<file path="src/rtl/obstacle_pool.sv">
// Pooled obstacle manager: spawn handshake with gap rule, per-frame fixed-point motion, retirement.
// Optional duplicate-type spawn filter enabled by defining OBSTACLE_POOL_DUP_FILTER_EN.
module obstacle_pool #(
    parameter int unsigned NUM_SLOTS  = 3,
    parameter int unsigned FRAC_BITS  = 10,
    parameter int unsigned GAME_WIDTH = 600,
    parameter int unsigned MAX_DUP    = 2
) (
    input  logic                          clk,
    input  logic                          rst,
    input  logic                          update,
    input  logic                          start,
    input  logic                          crash,
    input  logic [14:0]                   speed,
    input  logic                          spawn_valid,
    output logic                          spawn_ready,
    input  logic [2:0]                    spawn_typ,
    input  logic [9:0]                    spawn_width,
    input  logic [10:0]                   spawn_gap,
    input  logic signed [11:0]            spawn_offset,
    output logic [NUM_SLOTS-1:0]          obs_active,
    output logic signed [NUM_SLOTS*11-1:0] obs_x,
    output logic [NUM_SLOTS*10-1:0]       obs_width,
    output logic [NUM_SLOTS*3-1:0]        obs_typ,
    output logic                          removed,
    output logic                          dup_rejected
);

    localparam int unsigned XW   = 21;
    localparam int unsigned PXW  = 11;
    localparam int unsigned WW   = 10;
    localparam int unsigned TW   = 3;
    localparam int unsigned GW   = 11;
    localparam int unsigned OW   = 12;
    localparam int unsigned SUMW = 14;
    localparam int unsigned IDXW = (NUM_SLOTS > 1) ? $clog2(NUM_SLOTS) : 1;
    localparam int unsigned CNTW = 4;

    localparam logic signed [XW-1:0]   SPAWN_X = XW'(GAME_WIDTH << FRAC_BITS);
    localparam logic signed [SUMW-1:0] GW_S    = SUMW'(GAME_WIDTH);

    // Elaboration-time parameter sanity checks
    if (NUM_SLOTS < 1 || NUM_SLOTS > 8) begin : g_bad_slots
        $error("obstacle_pool: NUM_SLOTS must be 1..8");
    end
    if (MAX_DUP < 1 || MAX_DUP >= (1 << CNTW)) begin : g_bad_dup
        $error("obstacle_pool: MAX_DUP out of range");
    end

    typedef enum logic [1:0] {IDLE, RUNNING, CRASHED} state_t;

    state_t                 state;
    logic signed [XW-1:0]   x_fp     [NUM_SLOTS];
    logic [WW-1:0]          width_q  [NUM_SLOTS];
    logic [TW-1:0]          typ_q    [NUM_SLOTS];
    logic [GW-1:0]          gap_q    [NUM_SLOTS];
    logic signed [OW-1:0]   offset_q [NUM_SLOTS];
    logic [NUM_SLOTS-1:0]   active_q;
    logic                   newest_valid;
    logic [IDXW-1:0]        newest_idx;
    logic                   removed_q;
    logic                   dup_rejected_q;

    logic signed [PXW-1:0]  px       [NUM_SLOTS];
    logic signed [SUMW-1:0] slot_end [NUM_SLOTS];
    logic [NUM_SLOTS-1:0]   retire;
    logic                   free_found;
    logic [IDXW-1:0]        free_idx;
    logic signed [SUMW-1:0] newest_end;
    logic                   gap_ok;
    logic                   dup_block;
    logic                   accept;

`ifdef OBSTACLE_POOL_DUP_FILTER_EN
    logic [TW-1:0]   last_typ;
    logic [CNTW-1:0] dup_cnt;
    assign dup_block = (spawn_typ == last_typ) && (dup_cnt == CNTW'(MAX_DUP));
`else
    assign dup_block = 1'b0;
`endif

    // Integer positions, retire detection and lowest free slot, all from pre-update state
    always_comb begin
        retire     = '0;
        free_found = 1'b0;
        free_idx   = '0;
        for (int i = 0; i < NUM_SLOTS; i++) begin
            px[i]       = PXW'(x_fp[i] >>> FRAC_BITS);
            slot_end[i] = SUMW'(px[i]) + $signed(SUMW'(width_q[i]));
            retire[i]   = active_q[i] && (slot_end[i] <= 0);
        end
        for (int i = NUM_SLOTS - 1; i >= 0; i--) begin
            if (!active_q[i]) begin
                free_found = 1'b1;
                free_idx   = IDXW'(i);
            end
        end
    end

    always_comb begin
        newest_end = slot_end[newest_idx] + $signed(SUMW'(gap_q[newest_idx]));
        gap_ok     = !newest_valid || (newest_end < GW_S);
    end

    assign spawn_ready = (state == RUNNING) && free_found && gap_ok && !dup_block;
    assign accept      = update && spawn_valid && spawn_ready;

    always_ff @(posedge clk) begin
        if (rst) begin
            state          <= IDLE;
            active_q       <= '0;
            newest_valid   <= 1'b0;
            newest_idx     <= '0;
            removed_q      <= 1'b0;
            dup_rejected_q <= 1'b0;
            for (int i = 0; i < NUM_SLOTS; i++) begin
                x_fp[i]     <= '0;
                width_q[i]  <= '0;
                typ_q[i]    <= '0;
                gap_q[i]    <= '0;
                offset_q[i] <= '0;
            end
`ifdef OBSTACLE_POOL_DUP_FILTER_EN
            last_typ <= '0;
            dup_cnt  <= '0;
`endif
        end else begin
            removed_q      <= 1'b0;
            dup_rejected_q <= 1'b0;
            if (update) begin
                dup_rejected_q <= spawn_valid && dup_block;
                case (state)
                    IDLE: begin
                        if (crash) begin
                            state <= CRASHED;
                        end else if (start) begin
                            state <= RUNNING;
                        end
                    end
                    RUNNING: begin
                        if (crash) begin
                            state <= CRASHED;
                        end
                        // Retiring slots stop moving; others advance by speed minus their offset
                        for (int i = 0; i < NUM_SLOTS; i++) begin
                            if (retire[i]) begin
                                active_q[i] <= 1'b0;
                            end else if (active_q[i]) begin
                                x_fp[i] <= x_fp[i] - $signed(XW'(speed)) + XW'(offset_q[i]);
                            end
                        end
                        removed_q <= |retire;
                        if (newest_valid && retire[newest_idx]) begin
                            newest_valid <= 1'b0;
                        end
                        // NONE completes the handshake without occupying a slot
                        if (accept && (spawn_typ != '0)) begin
                            active_q[free_idx] <= 1'b1;
                            x_fp[free_idx]     <= SPAWN_X;
                            width_q[free_idx]  <= spawn_width;
                            typ_q[free_idx]    <= spawn_typ;
                            gap_q[free_idx]    <= spawn_gap;
                            offset_q[free_idx] <= spawn_offset;
                            newest_idx         <= free_idx;
                            newest_valid       <= 1'b1;
                        end
`ifdef OBSTACLE_POOL_DUP_FILTER_EN
                        if (accept) begin
                            last_typ <= spawn_typ;
                            if ((spawn_typ == last_typ) && (dup_cnt != '0)) begin
                                if (dup_cnt < CNTW'(MAX_DUP)) begin
                                    dup_cnt <= dup_cnt + CNTW'(1);
                                end
                            end else begin
                                dup_cnt <= CNTW'(1);
                            end
                        end
`endif
                    end
                    CRASHED: begin
                        if (!crash && start) begin
                            state        <= IDLE;
                            active_q     <= '0;
                            newest_valid <= 1'b0;
                            newest_idx   <= '0;
                            for (int i = 0; i < NUM_SLOTS; i++) begin
                                x_fp[i]     <= '0;
                                width_q[i]  <= '0;
                                typ_q[i]    <= '0;
                                gap_q[i]    <= '0;
                                offset_q[i] <= '0;
                            end
`ifdef OBSTACLE_POOL_DUP_FILTER_EN
                            last_typ <= '0;
                            dup_cnt  <= '0;
`endif
                        end
                    end
                    default: state <= IDLE;
                endcase
            end
        end
    end

    // Flatten per-slot state onto the packed output buses
    always_comb begin
        obs_x     = '0;
        obs_width = '0;
        obs_typ   = '0;
        for (int i = 0; i < NUM_SLOTS; i++) begin
            obs_x[i*PXW +: PXW]   = px[i];
            obs_width[i*WW +: WW] = width_q[i];
            obs_typ[i*TW +: TW]   = typ_q[i];
        end
    end

    assign obs_active   = active_q;
    assign removed      = removed_q;
    assign dup_rejected = dup_rejected_q;

endmodule

</file>
<file path="config.mk">
export PLATFORM = asap7
export DESIGN_NAME = obstacle_pool
export DESIGN_NICKNAME = d
export VERILOG_FILES = /design/src/rtl/obstacle_pool.sv
export SDC_FILE = /design/constraint.sdc
export NUM_CORES = 1
export LEC_CHECK = 0
export ABC_CLOCK_PERIOD_IN_PS = 625
export BUFFER_PORTS_ARGS = -buffer_cell BUFx2_ASAP7_75t_R
export CELL_PAD_IN_SITES_DETAIL_PLACEMENT = 0
export CELL_PAD_IN_SITES_GLOBAL_PLACEMENT = 1
export CORE_UTILIZATION = 48
export CORNER = BC
export DETAILED_ROUTE_END_ITERATION = 6
export PLACE_DENSITY_LB_ADDON = 0.1
export SYNTH_ARGS = -nofsm -noshare
export SYNTH_HDL_FRONTEND = slang
export SYNTH_SLANG_ARGS = --single-unit
export TNS_END_PERCENT = 30
</file>
<file path="constraint.sdc">
# times in ps, capacitances in fF
create_clock -name clk -period 625 [get_ports clk]
set_input_delay 31.25 -clock clk [delete_from_list [all_inputs] [get_ports clk]]
set_output_delay 31.25 -clock clk [all_outputs]
set_load 5 [all_outputs]
</file>
# ---- Yosys cells after proc, flatten, opt, wreduce, memory -nomap -nowiden
# Memories as Yosys holds them, arrays and structs flattened. A register that Yosys moved wholly into a read port is not among the register bits.
# Cells that the tools add are included.
dict set report totals {
  reg_bits 9
  ram_bits 171
  in_bits 57
  elab_cells 185
  n_memories 5
}
dict set report classes {
  add_sub_neg 10
  magnitude_cmp 8
  eq_ne 7
  n_mux 101
  bitwise 22
  n_reduce_logical 27
}
# memory words word_bits rd rd_ports_with_merged_regs wr line
set mem_list {}
lappend mem_list {x_fp 3 21 3 0 4 53} ;# logic signed [XW-1:0] x_fp [NUM_SLOTS];
lappend mem_list {offset_q 3 12 3 0 3 57} ;# logic signed [OW-1:0] offset_q [NUM_SLOTS];
lappend mem_list {gap_q 3 11 1 1 3 56} ;# logic [GW-1:0] gap_q [NUM_SLOTS];
lappend mem_list {width_q 3 10 3 0 3 54} ;# logic [WW-1:0] width_q [NUM_SLOTS];
lappend mem_list {typ_q 3 3 3 0 3 55} ;# logic [TW-1:0] typ_q [NUM_SLOTS];
# operator n
set ops {}
lappend ops {{$mux 21} 6}
lappend ops {{$add 21x12->21} 3}
lappend ops {{$sub 21x16->21} 3}
lappend ops {{$mux 1} 54}
lappend ops {{$mux 12} 4}
lappend ops {{$mux 11} 4}
lappend ops {{$mux 10} 4}
lappend ops {{$add 11x11->12} 3}
lappend ops {{$le 12x1->1 const B} 3}
lappend ops {{$bmux 14 s2} 1}
lappend ops {{$mux 14} 2}
lappend ops {{$mux 2} 14}
lappend ops {{$mux 3} 6}
lappend ops {{$or 1x1->1} 18}
lappend ops {{$add 14x12->14} 1}
lappend ops {{$lt 14x11->1 const B} 1}
lappend ops {{$reduce_and 4->1} 3}
lappend ops {{$reduce_or 12->1} 1}
lappend ops {{$logic_and 1x1->1} 11}
lappend ops {{$reduce_or 11->1} 1}
lappend ops {{$reduce_or 10->1} 1}
lappend ops {{$reduce_or 3->1} 3}
lappend ops {{$lt 2x3->1 const B} 2}
lappend ops {{$pmux 2 s3} 1}
lappend ops {{22 further kinds} 25}

# ---- Logic depth before layout (Yosys ltp)
# Gate-level depths: netlist (run 1).
# An unclocked memory read counts as a cell.
dict set report logic_depth {
  depth_word 18
  ltp_mapped 28
  mapped_depth_nobuf 27
}

# ---- Worst setup path before layout (run 1)
# Ideal clock, no wire load.
dict set report synth_timing {
  path_kind {reg2reg}
  start {memory offset_q[2][1]}
  end {memory x_fp[2][17]}
  setup_time_ps 15.1
  arrival_time_ps 531.4
  required_ps 609.9
  setup_slack_ps 78.5
  path_stages_with_launch 27
  n_path_buf 0
  period_less_slack_ps 546.5
  cell_sequence {DFFHQNx1 -> FAx1 -> FAx1 -> INVx1 -> MAJx2 -> MAJx2 -> MAJx2 -> MAJx2 -> FAx1 -> INVx1 -> FAx1 -> INVx1 -> FAx1 -> INVx1 -> MAJx2 -> MAJx2 -> MAJx2 -> MAJx2 -> MAJx2 -> AOI21x1 -> OR2x2 -> OR3x1 -> INVx1 -> AO21x1 -> OA21x2 -> NOR2x1 -> OA21x2}
}
# item line
set synth_lines {}
lappend synth_lines {{from (decl)} 57}
lappend synth_lines {{to (decl)} 53}

==> flow_summary.toml, run 1 <==
[outcome]
status = "complete, no violations"

[die]
dieArea_um2 = 511
ioPinCount = 135
core_area_um2 = 416
fp-row-count = 75
initial_utilization_pct = 49.0
dieHeight_um = 22.6
die_w_um = 22.6

[power]
power.density_nw_per_um2 = 4330
clkPwrFrac_pct = 44.5
combinationalPowerShare_pct = 10.2
p_leak_uw = 0.166
internal-power_uw = 739
power_frac_seq_pct = 45.4
vdd_ir_drop_max_mv = 2.13
power_switching_uw = 234
netSwitchingFraction_pct = 24.0

[critical_path]
path_class = "reg2reg"
end_kind = "flip-flop"
cp.required_ps = 685
crit_path_max_fanout = 25
rrSetupSlack_ps = 34
cp.arrival_ps = 651
start_kind = "flip-flop"

[synth]
synth_xor_area_share_pct = 10.2
ys.warnings.count = 2
synth_ff_type = "DFFHQNx1"
synth_nets = 1772
yosysSeqAreaShare_pct = 26.1
synth_comb_area_leader = "compound AO/OA/AOI/OAI gates"
syn-mean-instance-area_um2 = 0.123
ys_seq_elements = 182
synthCells = 1655
synth.distinct_cells = 45
synthesis.area_um2 = 204
synth-async-reset-ratio_pct = 0
yosys.area_share.simple_pct = 21.5
synth_adder_area_share_pct = 9.62
synth_compound_area_share_pct = 24.0

[timing]
tns_ps = 0
finalCriticalPeriod_ps = 591
finalClockSkew_ps = 6.51
final_hold_viol_count = 0
tightestPinTransition_ps = 181
period_share_pct = 94.6
finalWorstSetupSlack_ps = 33.9
max_freq_mhz = 1690
slew_headroom_pct = 43.5
rsz0062_at_grt = "no"
final-setup-viol-count = 0
drv_slew = 0

[cts]
cts.sinks = 182
h-tree-depth = 4
cts-root-buf = "BUFx4"
cts-resized-gates = 0
numCtsBuffers = 17
cts_tree = "built"
clock_latency_ps = 69
cts_setup_buffers = 0
hold_buffers = 107
cts_max_path_buffers = 2
clkTransAtPathRegs_ps = 16

[cells_and_area]
drive_gt1_share_pct = 43.3
final_common_cell = "BUFx2"
final_cell_mix = "BUFx2, DFFHQNx1, INVx1"
n_antenna_cell = 0
nets = 1934
fin_area_um2 = 224
syn_to_final_growth_pct = 10.2
utilization_pct = 54.0
final_cells = 1978

[global_route]
grt_max_degree = 54
grt_pass1_wl_um = 7700
track_usage_pct = 12.2
overflow = 0
grt_pass1_vias = 13900

[placement]
postPlaceCellArea_um2 = 210
place.gp.congestion = 0.585
pre_cts_ws_ps = 43.5
dpl.hpwl_um = 3800
dp.cells = 1833
io_buffers = 133

[detailed_routing]
num_vias = 15400
drt-initial-drc-count = 274
wire_per_inst_um = 2.62
ant_nets = 0
vias_per_cell = 7.78
drc_errors = 0
first_pass_iters = 4
wirelength_um = 5170

[min_path]
hp-class = "in2reg"

[flow_run]
maxCapViolCount = 0
[stage by stage]
step	power [uW]	hold slack, ps
finish	973	4.13
global route	994	0.665
CTS	976	0.131
detailed placement	541	45.0
global placement	540	44.9
floorplan	518	32.6
[flip-flops by register name, summed over array words and instances (netlist names), named ones only]
register,flops
offset_q,36
x_fp,63
state,2
newest_idx,2
gap_q,33
removed,1
newest_valid,1
obs_active,3
typ_q,9
width_q,30
[logic make-up after synthesis]
| logic type | after synthesis |
|---|---|
| and+or+nand+nor | 488 |
| xor gates and xnor gates | 129 |
| adders and majority gates | 116 |
| AOI/OAI and AO/OA | 435 |
| buffers and inverters | 304 |
| DFF | 182 |
| other | 1 |
[critical path, stage by stage, from the launching register on]
cell and delay [ps]:
DFFHQNx1 45, OR2x2 23, FAx1 49, AND2x2 23, AO21x1 15, AO22x1 21
AO21x1 16, AO32x1 22, MAJx2 20, INVx1 8, FAx1 16, INVx1 14
FAx1 20, MAJx2 25, MAJx2 23, OA211x2 29, OAI21x1 9, AO22x1 18
AO211x2 26, AND2x4 28, AND3x1 50, BUFx6f 28, AO32x1 22, BUFx2 13
[synthesized netlist by cell type (12+ instances only)]
| cell type | count | share of area [%] |
|---|---|---|
| OA22x2 | 12 | 0.86 |
| AO221x1 | 13 | 0.93 |
| OAI21x1 | 21 | 1.2 |
| AND2x2 | 117 | 5.0 |
| OR2x2 | 38 | 1.6 |
| OR3x1 | 69 | 3.0 |
| FAx1 | 60 | 6.0 |
| NAND2x1 | 61 | 2.6 |
| MAJx2 | 56 | 3.6 |
| BUFx2 | 118 | 4.2 |
| AO32x1 | 41 | 2.3 |
| DFFHQNx1 | 182 | 26 |
| XOR2x2 | 41 | 3.2 |
| AO22x1 | 19 | 1.2 |
| AO21x1 | 140 | 6.0 |
| AOI21x1 | 37 | 2.1 |
| INVx1 | 176 | 3.8 |
| OA21x2 | 83 | 4.2 |
| OA211x2 | 34 | 1.9 |
| AND3x1 | 81 | 3.5 |
| NOR2x1 | 90 | 3.9 |
| XNOR2x2 | 88 | 6.9 |
[cell type report]
| type | count | area, um2 |
|---|---|---|
| Fill cell | 2354 | 191 |
| Multi-Input combinational cell | 1168 | 133 |
| Sequential cell | 182 | 53.1 |
| Timing Repair Buffer | 270 | 20.4 |
| Inverter | 177 | 7.76 |
| Clock buffer | 24 | 5.38 |
| Tap cell | 150 | 4.37 |
| Clock inverter | 6 | 0.569 |
| Tie cell | 1 | 0.0437 |
[power by group through the flow]
stage	clock network [uW]	registers (uW)	logic, uW
5_1_grt	451	441	103
6_report	432	441	99.0
3_5_place_dp	0	456	84.8
3_3_place_gp	0	456	83.9
4_1_cts	436	442	97.9
2_1_floorplan	0	456	62.4
[worst paths after layout]
kind,startpoint,end,cells past startpoint
worst max register to register,width_q[0][0],offset_q[1][1],23
worst min-delay path,crash,state[1],5
worst min register to register,gap_q[0][3],gap_q[0][3],2
worst max-delay path,width_q[0][0],offset_q[1][1],23
[metal layers]
metal	wire length, um	track usage [%]
M2	2000	27.2
M4	427	3.43
M6	0	0
M5	108	2.41
M7	0	0
M3	2640	25.9
Power figures use the tool's default switching activity.
==> run 2, diff against run 1 <==
--- a/config.mk
+++ b/config.mk
@@ -6,7 +6,7 @@
 export NUM_CORES = 1
 export LEC_CHECK = 0
 export ABC_CLOCK_PERIOD_IN_PS = 625
-export BUFFER_PORTS_ARGS = -buffer_cell BUFx2_ASAP7_75t_R
+export BUFFER_PORTS_ARGS = -buffer_cell BUFx3_ASAP7_75t_R
 export CELL_PAD_IN_SITES_DETAIL_PLACEMENT = 0
 export CELL_PAD_IN_SITES_GLOBAL_PLACEMENT = 1
 export CORE_UTILIZATION = 48
==> flow_summary.toml, run 2 (synthesis gave the netlist of run 1 again) <==
[timing]
tns_ps = 0
finalWorstSetupSlack_ps = 18.9
max_freq_mhz = 1650
holdWs_ps = 4.54
tightestPinTransition_ps = 208
drv_slew = 0
slew_headroom_pct = 35.0
period_share_pct = 97.0
rsz0062_at_grt = "no"
finalCriticalPeriod_ps = 606
finalClockSkew_ps = 4.99
final_hold_viol_count = 0
final-setup-viol-count = 0

[cts]
clock_latency_ps = 68
h-tree-depth = 4
cts-resized-gates = 0
numCtsBuffers = 17
cts_max_path_buffers = 2
cts.sinks = 182
cts-root-buf = "BUFx4"
clkTransAtPathRegs_ps = 14
cts_tree = "built"

[power]
power.density_nw_per_um2 = 4350
vdd_ir_drop_max_mv = 2.02
p_leak_uw = 0.169
power.total_uw = 985

[die]
initial_utilization_pct = 49.0
fp-row-count = 75
dieArea_um2 = 511
die_w_um = 22.6
dieHeight_um = 22.6
ioPinCount = 135
core_area_um2 = 416

[cells_and_area]
final_common_cell = "DFFHQNx1"
nets = 1931
largest_reg_flops = 63
top_register = "x_fp"
largest_registers = "x_fp x63, offset_q x36, gap_q x33"
syn_to_final_growth_pct = 11.2
drive_gt1_share_pct = 43.2
final_cell_mix = "DFFHQNx1, INVx1, BUFx3"
utilization_pct = 54.5
n_antenna_cell = 0

[critical_path]
cp.required_ps = 685
max_stage_delay_ps = 55
start_kind = "flip-flop"
end_kind = "flip-flop"
worst-path-buf-inv = 4
path_class = "reg2reg"
crit_path_max_fanout = 35
r2r_cells = 23
cp.arrival_ps = 666
rr_endpoint = "offset_q[1][2]"
rr_startpoint = "x_fp[0][10]"
rrSetupSlack_ps = 19
cp_top_family = "compound AO/OA/AOI/OAI gates"
cp_slowest_cell = "DFFHQNx1"
crit_chain = "OR2x2, FAx1, AND2x2, AO21x1, AO22x1, AO21x1, AO32x1, MAJx2, INVx1, FAx1, INVx1, FAx1, MAJx2, MAJx2, OA211x2, OR3x1, AO22x1, AO211x2, AND2x4, NAND2x1, BUFx3, AO32x1, BUFx2"

[detailed_routing]
ant_nets = 0
wire_per_inst_um = 2.62
num_vias = 15600
wirelength_um = 5180
drt-initial-drc-count = 272
first_pass_iters = 4
vias_per_cell = 7.89
drc_errors = 0

[global_route]
grt_pass1_wl_um = 7730
grt_pass1_vias = 13900
grt_max_degree = 54
track_usage_pct = 12.3
overflow = 0

[min_path]
worstHoldStart = "spawn_offset[9]"
hold_path_end = "offset_q[1][9]"
hp-class = "in2reg"
holdPathStages = 4

[placement]
dpl.hpwl_um = 3790
place.gp.congestion = 0.584
pre_cts_ws_ps = 39.7
io_buffers = 133

[flow_run]
maxCapViolCount = 0

[outcome]
status = "complete, no violations"
[run 2: layer usage]
metal	GRT usage, %	vias up	routed length [um]
M1	-	5802	-
M2	27.2	8824	1970
M3	26.1	848	2660
M4	3.07	130	416
M5	2.94	0	134
M6	0	0	0
M7	0	-	0
[run 2: power by group]
part	total (uW)	internal, uW	switching (uW)
sequential	441	440	1.40
clock	442	253	189
combinational	101	49.8	51.4
[run 2: layout make-up]
class                   count  area [um2]
clock buffers              25        5.37
clock inverters             7       0.991
fillers                  2280         189
inverters                 177        7.76
multi-input cells        1168         133
flip-flops and latches    182        53.1
well taps                 150        4.37
tie cells                   1      0.0437
repair buffers            267        21.9
[run 2: worst min-delay path: stages]
cell	delay, ps
BUFx2	11
BUFx3	12
BUFx2	15
AO32x1	15
[run 2: worst max path at each step]
stage | startpoint | endpoint | slack (ps) | cells after the start
after CTS | x_fp[0][10] | offset_q[1][1] | 31 | 23
after detailed placement | x_fp[0][10] | offset_q[1][5] | 40 | 22
after floorplan | offset_q[2][1] | x_fp[2][17] | 79 | 26
after global placement | x_fp[0][10] | offset_q[1][1] | 47 | 22
final | x_fp[0][10] | offset_q[1][2] | 19 | 23
after global routing | x_fp[0][10] | offset_q[1][1] | 7 | 23
[run 2: per-stage QoR]
stage | instance area, um2 | std cells
floorplan | 204 | 1655
global placement | 212 | 1830
detailed placement | 212 | 1831
CTS | 226 | 1973
global route | 226 | 1977
finish | 226 | 1977
[run 2: what timing repair did]
action                    in CTS  in global routing
hold endpoints to repair     119                  5
setup buffers                  0                  0
hold buffers                 110                  4
==> run 3, diff against run 2 <==
--- a/config.mk
+++ b/config.mk
@@ -12,7 +12,7 @@
 export CORE_UTILIZATION = 48
 export CORNER = BC
 export DETAILED_ROUTE_END_ITERATION = 6
-export PLACE_DENSITY_LB_ADDON = 0.1
+export PLACE_DENSITY = 0.87
 export SYNTH_ARGS = -nofsm -noshare
 export SYNTH_HDL_FRONTEND = slang
 export SYNTH_SLANG_ARGS = --single-unit
==> flow_summary.toml, run 3 (synthesis gave the netlist of run 1 again) <==
[critical_path]
rr_startpoint = "x_fp[0][10]"
end_kind = "flip-flop"
cp.required_ps = 681
max_stage_delay_ps = 55
cp.arrival_ps = 648
path_class = "reg2reg"
startpoint = "x_fp[0][10]"
start_kind = "flip-flop"
crit_path_max_fanout = 35
cp_slowest_cell = "DFFHQNx1"
crit_chain = "OR2x2, FAx1, AND2x2, AO21x1, AO22x1, AO21x1, AO32x1, MAJx2, INVx1, FAx1, INVx1, FAx1, MAJx2, MAJx2, OA211x2, OAI21x1, AO22x1, AO211x2, AND2x4, AND3x1, BUFx3, AO32x1"

[placement]
io_buffers = 133
place.gp.congestion = 0.601
dpl.hpwl_um = 3660
dp.cells = 1831

[cts]
numCtsBuffers = 17
cts.sinks = 182
h-tree-depth = 4
clkTransAtPathRegs_ps = 15
cts_max_path_buffers = 2
cts-root-buf = "BUFx4"
cts_tree = "built"
clock_latency_ps = 68
cts-resized-gates = 0

[timing]
tns_ps = 0
final-setup-viol-count = 0
finalClockSkew_ps = 6.15
tightestPinTransition_ps = 159
rsz0062_at_grt = "no"
final_hold_viol_count = 0
max_freq_mhz = 1690
drv_slew = 0
finalCriticalPeriod_ps = 592
slew_headroom_pct = 50.2
period_share_pct = 94.7

[outcome]
status = "complete, no violations"

[die]
fp-row-count = 75
ioPinCount = 135
dieHeight_um = 22.6
die_w_um = 22.6
core_area_um2 = 416
dieArea_um2 = 511
initial_utilization_pct = 49.0

[cells_and_area]
final_cell_mix = "DFFHQNx1, INVx1, BUFx3"
largest_reg_flops = 63
nets = 1926
largest_registers = "x_fp x63, offset_q x36, gap_q x33"
n_antenna_cell = 0
syn_to_final_growth_pct = 11.4
drive_gt1_share_pct = 43.1
final_common_cell = "DFFHQNx1"
final_cells = 1972
multi_input_comb_area_um2 = 133
top_register = "x_fp"
ff_latch_area_um2 = 53.1
fillers = 2139

[min_path]
worstHoldStart = "spawn_width[6]"
hp-class = "in2reg"

[power]
power.density_nw_per_um2 = 4410
p_leak_uw = 0.169
vdd_ir_drop_max_mv = 3.28

[detailed_routing]
first_pass_iters = 4
vias_per_cell = 7.88
ant_nets = 0
m3WireLength_um = 2580
wire_per_inst_um = 2.46
wirelength_um = 4850
m2_length_um = 1760
num_vias = 15500
m4_length_um = 410
drt-initial-drc-count = 355
drc_errors = 0

[global_route]
grt_pass1_vias = 14100
grt_pass1_wl_um = 7430
track_usage_pct = 11.4
overflow = 0
grt_max_degree = 41

[flow_run]
maxCapViolCount = 0
run 3: cell count changes in the layout (fill, tap and decap cells not counted):
cell	previous run	this run
BUFx12	4	2
CKINVDCx6p67	0	1
INVx6	3	4
BUFx3	150	148
BUFx2	115	109
BUFx6f	2	4
BUFx24	2	4
BUFx10	17	16
run 3: metrics by stage:
| stage | hold WS [ps] | area [um2] | total power, uW | util [%] | setup slack, ps |
|---|---|---|---|---|---|
| 6_report | 3.56 | 227 | 1000 | 54.6 | 33.2 |
| 5_1_grt | 0.0960 | 227 | 1020 | 54.6 | 20.8 |
| 4_1_cts | 0.0376 | 226 | 1000 | 54.4 | 44.4 |
| 3_5_place_dp | 45.0 | 212 | 543 | 51.0 | 44.7 |
| 3_3_place_gp | 44.4 | 212 | 542 | 50.9 | 54.6 |
| 2_1_floorplan | 32.6 | 204 | 518 | - | 78.5 |
run 3: final cells by class:
cell class	count	share of cell area, %
Multi-Input combinational cell	1168	58.6
Sequential cell	182	23.4
Timing Repair Buffer	262	9.57
Inverter	177	3.42
Clock buffer	23	2.41
Tap cell	150	1.93
Clock inverter	9	0.643
Tie cell	1	0.0193
run 3: report_power, final:
group	switching (uW)	internal [uW]	leakage, uW	total (uW)
Clock	194	264	0.00621	458
Sequential	1.40	439	0.0300	441
Combinational	50.8	50.5	0.133	101
run 3: per-layer routing:
metal	share of wire [%]	global-route usage, %	vias up
M7	0	0	-
M6	0	0	0
M3	53	25.3	884
M4	8.5	2.40	118
M1	-	-	5791
M2	36	25.3	8736
M5	1.9	1.92	2
run 3: path summary, 6_finish.rpt:
| path | end | slack, ps | cells after the start |
|---|---|---|---|
| max | offset_q[1][3] | 33 | 22 |
| min | width_q[0][6] | 4 | 4 |
| max reg2reg | offset_q[1][3] | 33 | 22 |
| min reg2reg | gap_q[0][3] | 46 | 2 |
run 3: worst max-delay path: cells and delay by family, from the launching register on:
kind,cells,cell delay (ps)
buffers and inverters,3,59
and+or+nand+nor,4,98
DFF,1,55
AOI/OAI and AO/OA,9,191
adders and majority gates,6,151
run 3: timing repair:
action                    4_1_cts  5_1_grt
hold buffers                   99       10
hold endpoints to repair      119       11
setup buffers                   0        0
